### config.mk
export PLATFORM = ihp-sg13g2
export DESIGN_NAME = ofdm_payload_demap
export DESIGN_NICKNAME = d
export VERILOG_FILES = /design/src/rtl/ofdm_payload_demap.sv
export SDC_FILE = /design/constraint.sdc
export NUM_CORES = 1
export LEC_CHECK = 0
export BUFFER_PORTS_ARGS = -buffer_cell sg13g2_buf_2
export CORE_MARGIN = 20
export CORE_UTILIZATION = 51
export CTS_BUF_LIST = sg13g2_buf_2
export DETAILED_ROUTE_END_ITERATION = 6
export GPL_TIMING_DRIVEN = 0
export PLACE_DENSITY = 0.78
export SLEW_MARGIN = 40
export SYNTH_ARGS = -nofsm -noshare
export SYNTH_HDL_FRONTEND = slang
export SYNTH_SLANG_ARGS = --single-unit
### constraint.sdc
create_clock -name clk -period 3.44 [get_ports clk]
set_input_delay 0 -clock clk [delete_from_list [all_inputs] [get_ports clk]]
set_output_delay 0 -clock clk [all_outputs]
set_load 0.02 [all_outputs]
### src/rtl/ofdm_payload_demap.sv
// ofdm_payload_demap: hard-decision BPSK/QPSK/16-QAM/64-QAM demapper packing bits LSB-first into bytes
module ofdm_payload_demap #(
  parameter int DATA_SIZE = 16,
  parameter int IQ_WIDTH  = 16,
  parameter int AMP       = 4096
) (
  input  logic                       clk,
  input  logic                       reset,
  input  logic                       in_valid,
  input  logic signed [IQ_WIDTH-1:0] in_data_i,
  input  logic signed [IQ_WIDTH-1:0] in_data_q,
  input  logic [2:0]                 modulation,
  output logic                       flag_ready_recive,
  output logic [7:0]                 out_data,
  output logic                       out_valid,
  input  logic                       out_ready,
  output logic                       symbol_done,
  output logic [15:0]                counter_data,
  output logic                       mod_error
);
  localparam int CW = $clog2(DATA_SIZE);
  localparam logic [IQ_WIDTH-1:0] T2   = IQ_WIDTH'(2 * AMP);
  localparam logic [IQ_WIDTH-1:0] T4   = IQ_WIDTH'(4 * AMP);
  localparam logic [IQ_WIDTH-1:0] T6   = IQ_WIDTH'(6 * AMP);
  localparam logic [IQ_WIDTH-1:0] MAXV = {1'b0, {(IQ_WIDTH-1){1'b1}}};
  typedef enum logic {IDLE, RECV} state_t;
  state_t state, state_nx;
  logic [CW-1:0] cnt;
  logic [2:0] mod_lat, mod_eff;
  logic [13:0] acc, acc_sum;
  logic [3:0] acc_n, n_sum, nb, di, dq;
  logic [5:0] sb;
  logic ok, accept, last, fire;
  // returns {m2, m1 (64-QAM), m1 (16-QAM), sign}; most negative input saturates
  function automatic logic [3:0] decide(input logic [IQ_WIDTH-1:0] x);
    logic [IQ_WIDTH-1:0] a;
    a = !x[IQ_WIDTH-1] ? x : (x == ~MAXV) ? MAXV : -x;
    return {a > T2 && a < T6, a > T4, a > T2, x[IQ_WIDTH-1]};
  endfunction
  always_comb begin
    flag_ready_recive = !out_valid || out_ready;
    accept = in_valid && flag_ready_recive;
    last = cnt == CW'(DATA_SIZE - 1);
    mod_eff = state == IDLE ? modulation : mod_lat;
    di = decide(in_data_i);
    dq = decide(in_data_q);
    sb = '0;
    nb = '0;
    ok = 1'b1;
    case (mod_eff)
      3'd1: begin sb = {5'b0, di[0]}; nb = 4'd1; end
      3'd2: begin sb = {4'b0, dq[0], di[0]}; nb = 4'd2; end
      3'd4: begin sb = {2'b0, dq[1], dq[0], di[1], di[0]}; nb = 4'd4; end
      3'd6: begin sb = {dq[3], dq[2], dq[0], di[3], di[2], di[0]}; nb = 4'd6; end
      default: ok = 1'b0;
    endcase
    acc_sum = acc | (14'(sb) << acc_n);
    n_sum = acc_n + nb;
    fire = accept && ok && n_sum >= 4'd8;
    state_nx = accept ? (last ? IDLE : RECV) : state;
  end
  always_ff @(posedge clk or negedge reset)
    if (!reset) state <= IDLE;
    else state <= state_nx;
  always_ff @(posedge clk or negedge reset) begin
    if (!reset) begin
      cnt <= '0;
      mod_lat <= '0;
      acc <= '0;
      acc_n <= '0;
      out_data <= '0;
      out_valid <= 1'b0;
      symbol_done <= 1'b0;
      counter_data <= '0;
      mod_error <= 1'b0;
    end else begin
      symbol_done <= accept && last;
      if (out_valid && out_ready) counter_data <= counter_data + 16'd1;
      out_valid <= fire || (out_valid && !out_ready);
      if (fire) out_data <= acc_sum[7:0];
      if (accept) begin
        cnt <= last ? '0 : cnt + CW'(1);
        if (state == IDLE) mod_lat <= modulation;
        if (!ok) mod_error <= 1'b1;
        acc <= !ok ? '0 : fire ? acc_sum >> 8 : acc_sum;
        acc_n <= !ok ? '0 : fire ? n_sum - 4'd8 : n_sum;
      end
    end
  end
endmodule

==> flow_summary.toml, run 1 <==
[status]
run_status = "completed"

[clocking]
clock_sinks = 53
clk_pin_slew_worst_paths_ns = 0.08
post-cts-setup-buffers = 0
h-tree-depth = 3
cts_inserted_buffers = 9
clock-root-buffer = "sg13g2_buf_2"
resized_cells_post_cts = 0
tritoncts = "built"
insertion_delay_ns = 0.26
cts.hold.buffers_added = 3
cts-root-to-sink-buffers = 2

[setup_path]
worstSetupEndpointType = "flip-flop"
critical_path.max_stage_delay_ns = 0.27
setup.worst_path.start_class = "flip-flop"
worstPathRequired_ns = 3.59
worstPathMaxFanout = 8
critical-path-slowest-cell = "sg13g2_mux2_2"
critPathTopFamily = "simple AND/OR/NAND/NOR gates"
timing.critical_path.arrival_ns = 2.23
crit_top_cell = "sg13g2_buf_1"
path_buf_inv = 4
regToRegSetupSlack_ns = 1.35
crit_type = "flip-flop to flip-flop"
regToRegEndpoint = "acc[13]"
worstReg2RegStart = "state"
worst-r2r-cell-count = 12
crit_path_cell_chain = "buf_16 -> buf_1 -> mux2_2 -> buf_8 -> buf_1 -> o21ai_1 -> nand4_1 -> and3_1 -> a221oi_1 -> and3_2 -> nand3_1 -> a21oi_1"

[power_and_ir_drop]
internal-power_mw = 1.367
power.static_leakage_nw = 292.2
cellPowerDensity_nw_per_um2 = 298.4
p_switching_uw = 590.8
proportion_of_power_drawn_by_combinational_gates_pct = 36.8
ir_worst_vdd_mv = 2.577
power.switching_fraction_pct = 30.16
seqPwrFrac_pct = 54.0
pwr-share-clk_pct = 9.1

[final_layout]
final_nets = 492
fin_util_pct = 61.17
finalInstanceArea_um2 = 6563
layout-area-overhead-vs-synth_pct = 16.00
n_antenna_cell = 0
layout.cells.non_filler = 454
drive_gt1_share_pct = 23.13

[worst_hold_path]
worstHoldPathType = "input port to flip-flop"
destination_of_the_worst_hold_path = "acc_n[2]"
hold-path-cell-count = 4
hold_path_startpoint = "in_valid"

[global_routing]
grt_first_pass_wirelength_um = 18250
grt_util_all_layers_pct = 7.399
via_count_of_the_first_global_routing_pass = 2940
grt.overflow.total = 0
pin_count_of_the_biggest_net_entering_global_routing = 9
number_of_antenna_violations_at_the_first_check_in_global_routing = 0

[route]
detail_route.iter0.violations = 174
detail_route.vias_per_cell = 6.381
routed-via-count = 2897
wl_per_cell_um = 25.35
wirelength_um = 11510
drc_violations = 0
route.antenna.remaining_nets = 0
dr.pass1.iters = 4

[place]
place_inst = 439
placement_stage_cell_area_um2 = 6416
place.gp.congestion = 0.5775
detailed_place_hpwl_um = 9237
place_worst_setup_slack_ns = 1.397
io_buffer_count = 66

[die]
number_of_placement_rows = 27
die_area_um2 = 21120
core-area_um2 = 10730
initial_core_utilization_pct = 52.73
die_x_um = 145.3
floorplan.io_pins = 67
height_of_the_die_um = 145.3
num_tap_cells = 0

[synthesis]
synth_nets = 390
post_synth_top_area_share_pct = 45.90
synthDominantAreaCellType = "sg13g2_dfrbpq_1"
largest_family_of_logic_cells_by_synthesized_area = "simple AND/OR/NAND/NOR gates"
area_fraction_in_compound_gates_after_synthesis_pct = 13.24
yosys_warning_count = 1
avgSynthCellArea_um2 = 16.12
synth_simple_gate_area_share_pct = 26.30
synth_cell_types = 39
synth_seq_area_share_pct = 45.90
ys_seq_elements = 53
ys_top_cells_by_area = "sg13g2_dfrbpq_1 46%, sg13g2_nor2_1 4.6%, sg13g2_o21ai_1 4.5%"
synth_xor_area_share_pct = 6.158
post_synth_instance_area_um2 = 5657
synth_cells = 351
synth_mux_area_share_pct = 3.368

[timing]
slew_violations = 0
fin_tns_setup_ns = 0
timing_worst_slew_pin_value_ns = 0.5390
period_needed_ns = 2.086
relSlewSlack_pct = 78.50
finalSetupViolations = 0
max_fanout_violation_count = 0
achievable-frequency_mhz = 479.4
timing.final.hold_violations = 0
layout_worst_path_cycle_share_pct = 60.63
timing.clock.skew_ns = 0.01194
postLayoutSetupSlackWorst_ns = 1.354
grt_setup_unrepaired = "false"

[run]
maxCapViolCount = 0
layer usage:
metal	up-vias	GRT usage, %	wire (um)
Metal1	1486	-	-
Metal2	1334	18.30	5548
Metal3	75	12.05	5377
Metal4	2	0	564
Metal5	-	0	19
cell families (layout without fill, tap and decap cells):
logic type	after synthesis	in the layout
AOI/OAI and AO/OA	73	73
xor gates and xnor gates	24	24
buffers and inverters	31	134
DFF	53	53
muxes	9	9
and+or+nand+nor	161	161
tightest hold or removal path, delay by kind of cell:
family	cells	cell delay [ns]
simple gates	1	0.08
buf+inv	1	0.07
compound gates	2	0.12
worst max-delay path by stage:
stage,startpoint,end,slack [ns],cells after the start
after floorplan,state,acc[5],1.92,10
after global placement,mod_lat[1],acc[2],1.60,8
after detailed placement,state,acc[5],1.40,12
after CTS,state,acc[13],1.38,12
after global routing,state,out_data[6],1.17,12
final,state,acc[13],1.35,12
registers in the layout, indices dropped and copies added (netlist names), 3 cells and up:
register      count
acc              14
mod_lat           3
cnt               4
acc_n             4
counter_data     16
out_data          8
layout by cell type, fill, tap and decap left out, types with 4 or more instances in the layout:
| cell | Yosys | final |
|---|---|---|
| sg13g2_nor4_1 | 7 | 7 |
| sg13g2_nand2_1 | 33 | 33 |
| sg13g2_mux2_1 | 4 | 4 |
| sg13g2_a22oi_1 | 6 | 6 |
| sg13g2_nor2b_1 | 5 | 5 |
| sg13g2_o21ai_1 | 28 | 28 |
| sg13g2_nand2b_1 | 10 | 10 |
| sg13g2_xnor2_1 | 16 | 16 |
| sg13g2_nand3_1 | 12 | 12 |
| sg13g2_nand4_1 | 10 | 10 |
| sg13g2_xor2_1 | 8 | 8 |
| sg13g2_mux2_2 | 4 | 4 |
| sg13g2_a221oi_1 | 12 | 12 |
| sg13g2_buf_4 | 4 | 4 |
| sg13g2_dfrbpq_1 | 53 | 53 |
| sg13g2_buf_2 | 4 | 79 |
| sg13g2_and2_1 | 8 | 8 |
| sg13g2_inv_1 | 17 | 20 |
| sg13g2_buf_1 | 3 | 25 |
| sg13g2_nor2_1 | 36 | 36 |
| sg13g2_or2_1 | 5 | 5 |
| sg13g2_and4_1 | 5 | 5 |
| sg13g2_a21oi_1 | 25 | 25 |
| sg13g2_nor3_1 | 11 | 11 |
per-stage QoR:
step	hold slack, ns	power, mW
6_report	0.05461	1.958
4_1_cts	0.05379	1.956
5_1_grt	0.05234	2.059
3_3_place_gp	0.1994	1.746
3_5_place_dp	0.2122	1.788
2_1_floorplan	0.09701	1.574
power by group through the flow:
stage / Sequential (mW) / Clock, mW / Combinational, mW
3_5_place_dp: 1.08 / 0 / 0.711
3_3_place_gp: 1.07 / 0 / 0.672
4_1_cts: 1.06 / 0.182 / 0.715
6_report: 1.06 / 0.179 / 0.722
5_1_grt: 1.07 / 0.202 / 0.790
2_1_floorplan: 1.09 / 0 / 0.485
cell usage after synthesis, drive strengths merged:
master,count
inv,18
or4,1
a21oi,27
nor3,14
xnor2,16
and4,5
nand2,34
nor4,9
dfrbpq,53
nor2b,7
xor2,8
mux2,8
buf,13
or2,5
and3,4
o21ai,28
a22oi,6
nand3b,1
nor2,38
and2,8
nand4,10
nand3,12
nand2b,10
a221oi,12
or3,3
mux4,1
final cells by class:
type,count,area [um2]
fill,579,4166
multi-input combinational,267,2776
sequential,53,2596
timing repair buffer,91,807.4
buffer,13,185.1
inverter,18,99.79
clock buffer,9,81.65
clock inverter,3,16.33
Power figures use the tool's default switching activity.
==> inputs of run 2 (changes only) <==
Settings changed: PLACE_DENSITY 0.78 to 0.81.
Clock period 3.44 ns to 1.7 ns, I/O delays scaled along.
==> flow_summary.toml, run 2 (synthesis results as in run 1) <==
[final_layout]
drive_gt1_share_pct = 25.05
final_nets = 533
layout-area-overhead-vs-synth_pct = 22.16
n_antenna_cell = 0
largest_registers = "counter_data: 16 flops, acc: 14 flops, out_data: 8 flops"
largest_register_ff_count = 16
max_flop_register = "counter_data"
layout.cells.most_common_list = "88 x sg13g2_buf_2, 56 x sg13g2_buf_1, 51 x sg13g2_dfrbpq_1"
final_common_cell = "sg13g2_buf_2"

[route]
detail_route.iter0.violations = 151
drc_violations = 0
route.antenna.remaining_nets = 0
routed-via-count = 3148
dr.pass1.iters = 4
wl_per_cell_um = 24.52
detail_route.vias_per_cell = 6.360
wirelength_um = 12140

[timing]
timing.final.hold_violations = 0
timing.clock.skew_ns = 0.01291
period_needed_ns = 1.680
grt_setup_unrepaired = "true"
postLayoutSetupSlackWorst_ns = 0.02028
finalSetupViolations = 0
achievable-frequency_mhz = 595.3
timing_worst_slew_pin_value_ns = 0.2919
slew_violations = 0
relSlewSlack_pct = 88.36
layout_worst_path_cycle_share_pct = 98.81
max_fanout_violation_count = 0

[global_routing]
pin_count_of_the_biggest_net_entering_global_routing = 9
grt_first_pass_wirelength_um = 18750
via_count_of_the_first_global_routing_pass = 3050
grt_util_all_layers_pct = 7.545
grt.overflow.total = 0
number_of_antenna_violations_at_the_first_check_in_global_routing = 0

[setup_path]
timing.critical_path.arrival_ns = 1.80
worstReg2RegStart = "state"
regToRegEndpoint = "acc[3]"
worstPathMaxFanout = 5
worst_setup_path_endpoint = "acc[3]"
worstPathRequired_ns = 1.82
worst-r2r-cell-count = 10
setup.worst_path.start_class = "flip-flop"
worstSetupEndpointType = "flip-flop"
cp-startpoint = "state"
crit_type = "flip-flop to flip-flop"
regToRegSetupSlack_ns = 0.02

[power_and_ir_drop]
pwr-share-clk_pct = 8.6
proportion_of_power_drawn_by_combinational_gates_pct = 40.5
cellPowerDensity_nw_per_um2 = 611.0
internal-power_mw = 2.940
ir_worst_vdd_mv = 8.621
power.static_leakage_nw = 282.7
p_switching_mw = 1.282
fin_total_pwr_mw = 4.223
seqPwrFrac_pct = 50.9
power.switching_fraction_pct = 30.37

[run]
maxCapViolCount = 0

[clocking]
h-tree-depth = 3
insertion_delay_ns = 0.27
clock-root-buffer = "sg13g2_buf_2"
clock_sinks = 53
cts_inserted_buffers = 9
clk_pin_slew_worst_paths_ns = 0.08
tritoncts = "built"
cts-root-to-sink-buffers = 2

[die]
die_area_um2 = 21120
floorplan.io_pins = 67
number_of_placement_rows = 27
num_tap_cells = 0
height_of_the_die_um = 145.3
initial_core_utilization_pct = 52.73
core-area_um2 = 10730
die_x_um = 145.3

[status]
run_status = "completed"

[place]
io_buffer_count = 66
detailed_place_hpwl_um = 9172
place.gp.congestion = 0.5899
place_worst_setup_slack_ns = -0.3624

[worst_hold_path]
worstHoldPathType = "input port to async pin"
## run 2: power by group through the flow
stage	Sequential [mW]	Combinational, mW	Clock (mW)
floorplan	2.21	0.981	0
global placement	2.17	1.35	0
detailed placement	2.18	1.43	0
CTS	2.14	1.58	0.377
global route	2.17	1.85	0.417
finish	2.15	1.71	0.364
## run 2: how the worst min path moves through the flow
| stage | depth (start not counted) | slack [ns] | from | to |
|---|---|---|---|---|
| floorplan | 0 | 0.1 | reset | acc[0] |
| global placement | 3 | 0.20 | out_ready | counter_data[0] |
| detailed placement | 3 | 0.23 | out_ready | counter_data[0] |
| CTS | 4 | 0.04 | in_valid | acc[4] |
| global route | 4 | 0.05 | in_valid | acc[4] |
| finish | 2 | 0.06 | reset | out_data[2] |
## run 2: cell type report
class                      count  area (um2)
fill                         521        3818
multi-input combinational    267        2800
sequential                    53        2600
timing repair buffer         133        1174
buffer                        12       139.7
inverter                      18       99.79
clock buffer                   9       81.65
clock inverter                 3       16.33
## run 2: timing repair
item	4_1_cts	5_1_grt
endpoints found under the hold margin	4	0
setup buffers	22	23
setup endpoints to repair	23	21
gates resized for setup	15	8
hold buffers	3	0
pin swaps	8	26
## run 2: per-stage QoR
step | hold WS (ns) | std cells | cell area (um2) | setup TNS, ns | utilization [%]
after floorplan | 0.09701 | 351 | 5657 | 0 | -
after global placement | 0.2024 | 417 | 6256 | -0.07668 | 58.31
after detailed placement | 0.2324 | 438 | 6408 | -5.289 | 59.73
after CTS | 0.04272 | 474 | 6748 | 0 | 62.90
after global routing | 0.04719 | 495 | 6911 | -0.8799 | 64.42
final | 0.06275 | 495 | 6911 | 0 | 64.42
## run 2: metal layers
layer	vias up	GRT usage [%]	wire [um]
Metal1	1567	-	-
Metal2	1429	18.14	5716
Metal3	146	12.48	5526
Metal4	6	0.2608	845
Metal5	-	0	50
## run 2: critical path, stage by stage, from the launching register on
cell and delay (ns):
sg13g2_dfrbpq_2 0.24, sg13g2_mux2_2 0.23, sg13g2_buf_8 0.10, sg13g2_buf_16 0.07, sg13g2_buf_1 0.07, sg13g2_nor2b_2 0.09
sg13g2_or4_1 0.21, sg13g2_mux4_1 0.23, sg13g2_o21ai_1 0.15, sg13g2_nor2_1 0.07, sg13g2_a221oi_1 0.08
==> inputs of run 3 (changes only) <==
Settings changed: CELL_PAD_IN_SITES_DETAIL_PLACEMENT set to 2, CELL_PAD_IN_SITES_GLOBAL_PLACEMENT set to 2, CORE_UTILIZATION 51 to 34, PLACE_DENSITY 0.81 to 0.83.
==> flow_summary.toml, run 3 (synthesis results as in run 1) <==
[status]
run_status = "finished, violations left"
failed_checks = "setup timing"

[setup_path]
worstPathRequired_ns = 1.87
crit_type = "flip-flop to flip-flop"
critical_path.max_stage_delay_ns = 0.22
timing.critical_path.arrival_ns = 1.94
crit_path_cell_chain = "buf_8 -> mux2_2 -> nor2b_2 -> buf_1 -> nand4_1 -> buf_1 -> nand4_1 -> nand3_1 -> nand2_1 -> a221oi_1 -> buf_1 -> o21ai_1"
worstSetupEndpointType = "flip-flop"
critical-path-slowest-cell = "sg13g2_dfrbpq_2"
worstPathMaxFanout = 6
setup.worst_path.start_class = "flip-flop"
crit_top_cell = "sg13g2_buf_1"

[place]
detailed_place_hpwl_um = 11220
place_worst_setup_slack_ns = -0.4369
io_buffer_count = 66
place.gp.congestion = 0.5747
placement_stage_cell_area_um2 = 6408
place_inst = 438

[route]
routed-via-count = 3139
wl_per_cell_um = 29.67
detail_route.vias_per_cell = 6.291
route.antenna.remaining_nets = 0
dr.pass1.iters = 4
wirelength_um = 14810
detail_route.iter0.violations = 115
drc_violations = 0

[final_layout]
drive_gt1_share_pct = 26.45
final_nets = 537
n_antenna_cell = 0
finalInstanceArea_um2 = 7062
fin_util_pct = 44.01
layout.cells.non_filler = 499
largest_registers = "counter_data: 16 flops, acc: 14 flops, out_data: 8 flops"
max_flop_register = "counter_data"
layout-area-overhead-vs-synth_pct = 24.82
largest_register_ff_count = 16
layout.cells.most_common_list = "87 x sg13g2_buf_2, 57 x sg13g2_buf_1, 52 x sg13g2_dfrbpq_1"
final_common_cell = "sg13g2_buf_2"

[clocking]
clk_pin_slew_worst_paths_ns = 0.09
insertion_delay_ns = 0.27
clock_sinks = 53
clock-root-buffer = "sg13g2_buf_2"
cts_inserted_buffers = 9
h-tree-depth = 3
tritoncts = "built"
cts-root-to-sink-buffers = 2

[global_routing]
via_count_of_the_first_global_routing_pass = 3289
pin_count_of_the_biggest_net_entering_global_routing = 9
grt_first_pass_wirelength_um = 22410
grt_util_all_layers_pct = 6.828
gr_layer_usage_metal4_pct = 0
grt.overflow.total = 0
globalRoutemetal3Util_pct = 10.71
number_of_antenna_violations_at_the_first_check_in_global_routing = 0
groute.layer.metal2.usage_pct = 17.40
globalRoute.busiestLayer = "Metal2"

[die]
core-area_um2 = 16050
number_of_placement_rows = 33
height_of_the_die_um = 169.0
die_area_um2 = 28560
floorplan.io_pins = 67
num_tap_cells = 0
initial_core_utilization_pct = 35.26
die_x_um = 169.0

[timing]
slew_violations = 0
max_fanout_violation_count = 0
timing.final.hold_violations = 0
relSlewSlack_pct = 88.78
layout_worst_path_cycle_share_pct = 104.0
timing.hold.ws_ns = 0.07026
grt_setup_unrepaired = "true"
timing_worst_slew_pin_value_ns = 0.2814
period_needed_ns = 1.769
achievable-frequency_mhz = 565.4
postLayoutSetupSlackWorst_ns = -0.06865
finalSetupViolations = 7
fin_tns_setup_ns = -0.1997
timing.clock.skew_ns = 0.01434

[worst_hold_path]
worstHoldPathType = "input port to flip-flop"

[power_and_ir_drop]
seqPwrFrac_pct = 48.9
internal-power_mw = 2.989
p_switching_mw = 1.392
cellPowerDensity_nw_per_um2 = 620.5
pwr-share-clk_pct = 8.4
fin_total_pwr_mw = 4.382
proportion_of_power_drawn_by_combinational_gates_pct = 42.7
power.static_leakage_nw = 583.5
power.switching_fraction_pct = 31.77
ir_worst_vdd_mv = 5.087

[run]
maxCapViolCount = 0
[run 3: critical path, delay by kind of cell (launching register included)]
family                 cells  cell delay [ns]
buffers and inverters      4             0.37
flip-flops                 1             0.22
AO/OA/AOI/OAI              2             0.26
AND/OR/NAND/NOR            5             0.60
multiplexers               1             0.21
[run 3: metal layers]
metal,routed length [um],vias up
Metal5,0,-
Metal4,270,0
Metal3,6583,54
Metal2,7950,1505
Metal1,-,1580
[run 3: worst paths after layout]
kind | from | to | slack (ns) | depth (start not counted)
worst min-delay path | in_valid | acc[3] | 0.07 | 4
worst max register to register | state | acc[10] | -0.07 | 12
worst min register to register | acc[9] | acc[9] | 0.29 | 1
max in group asynchronous | reset | counter_data[10] | 1.02 | 4
min in group asynchronous | reset | acc_n[3] | 0.08 | 2
worst max-delay path | state | acc[10] | -0.07 | 12
[run 3: power by group through the flow]
stage	clock network (mW)	logic, mW	registers, mW
final	0.369	1.87	2.14
after global routing	0.436	2.04	2.16
after CTS	0.392	1.70	2.14
after detailed placement	0	1.50	2.18
after global placement	0	1.41	2.17
after floorplan	0	0.981	2.21
[run 3: area by class of cell]
type                       instances  area (um2)
clock inverter                     3       16.33
sequential                        53        2598
clock buffer                       9       81.65
buffer                            12       148.8
timing repair buffer             137        1279
inverter                          18       99.79
multi-input combinational        267        2838
fill                            1083        8985
[run 3: what timing repair did]
item,CTS,global route
endpoints found under the hold margin,5,0
hold buffers,3,0
setup endpoints to repair,24,24
setup buffers,28,21
pin swaps,17,23
gates cloned,0,0
gates resized for setup,14,20
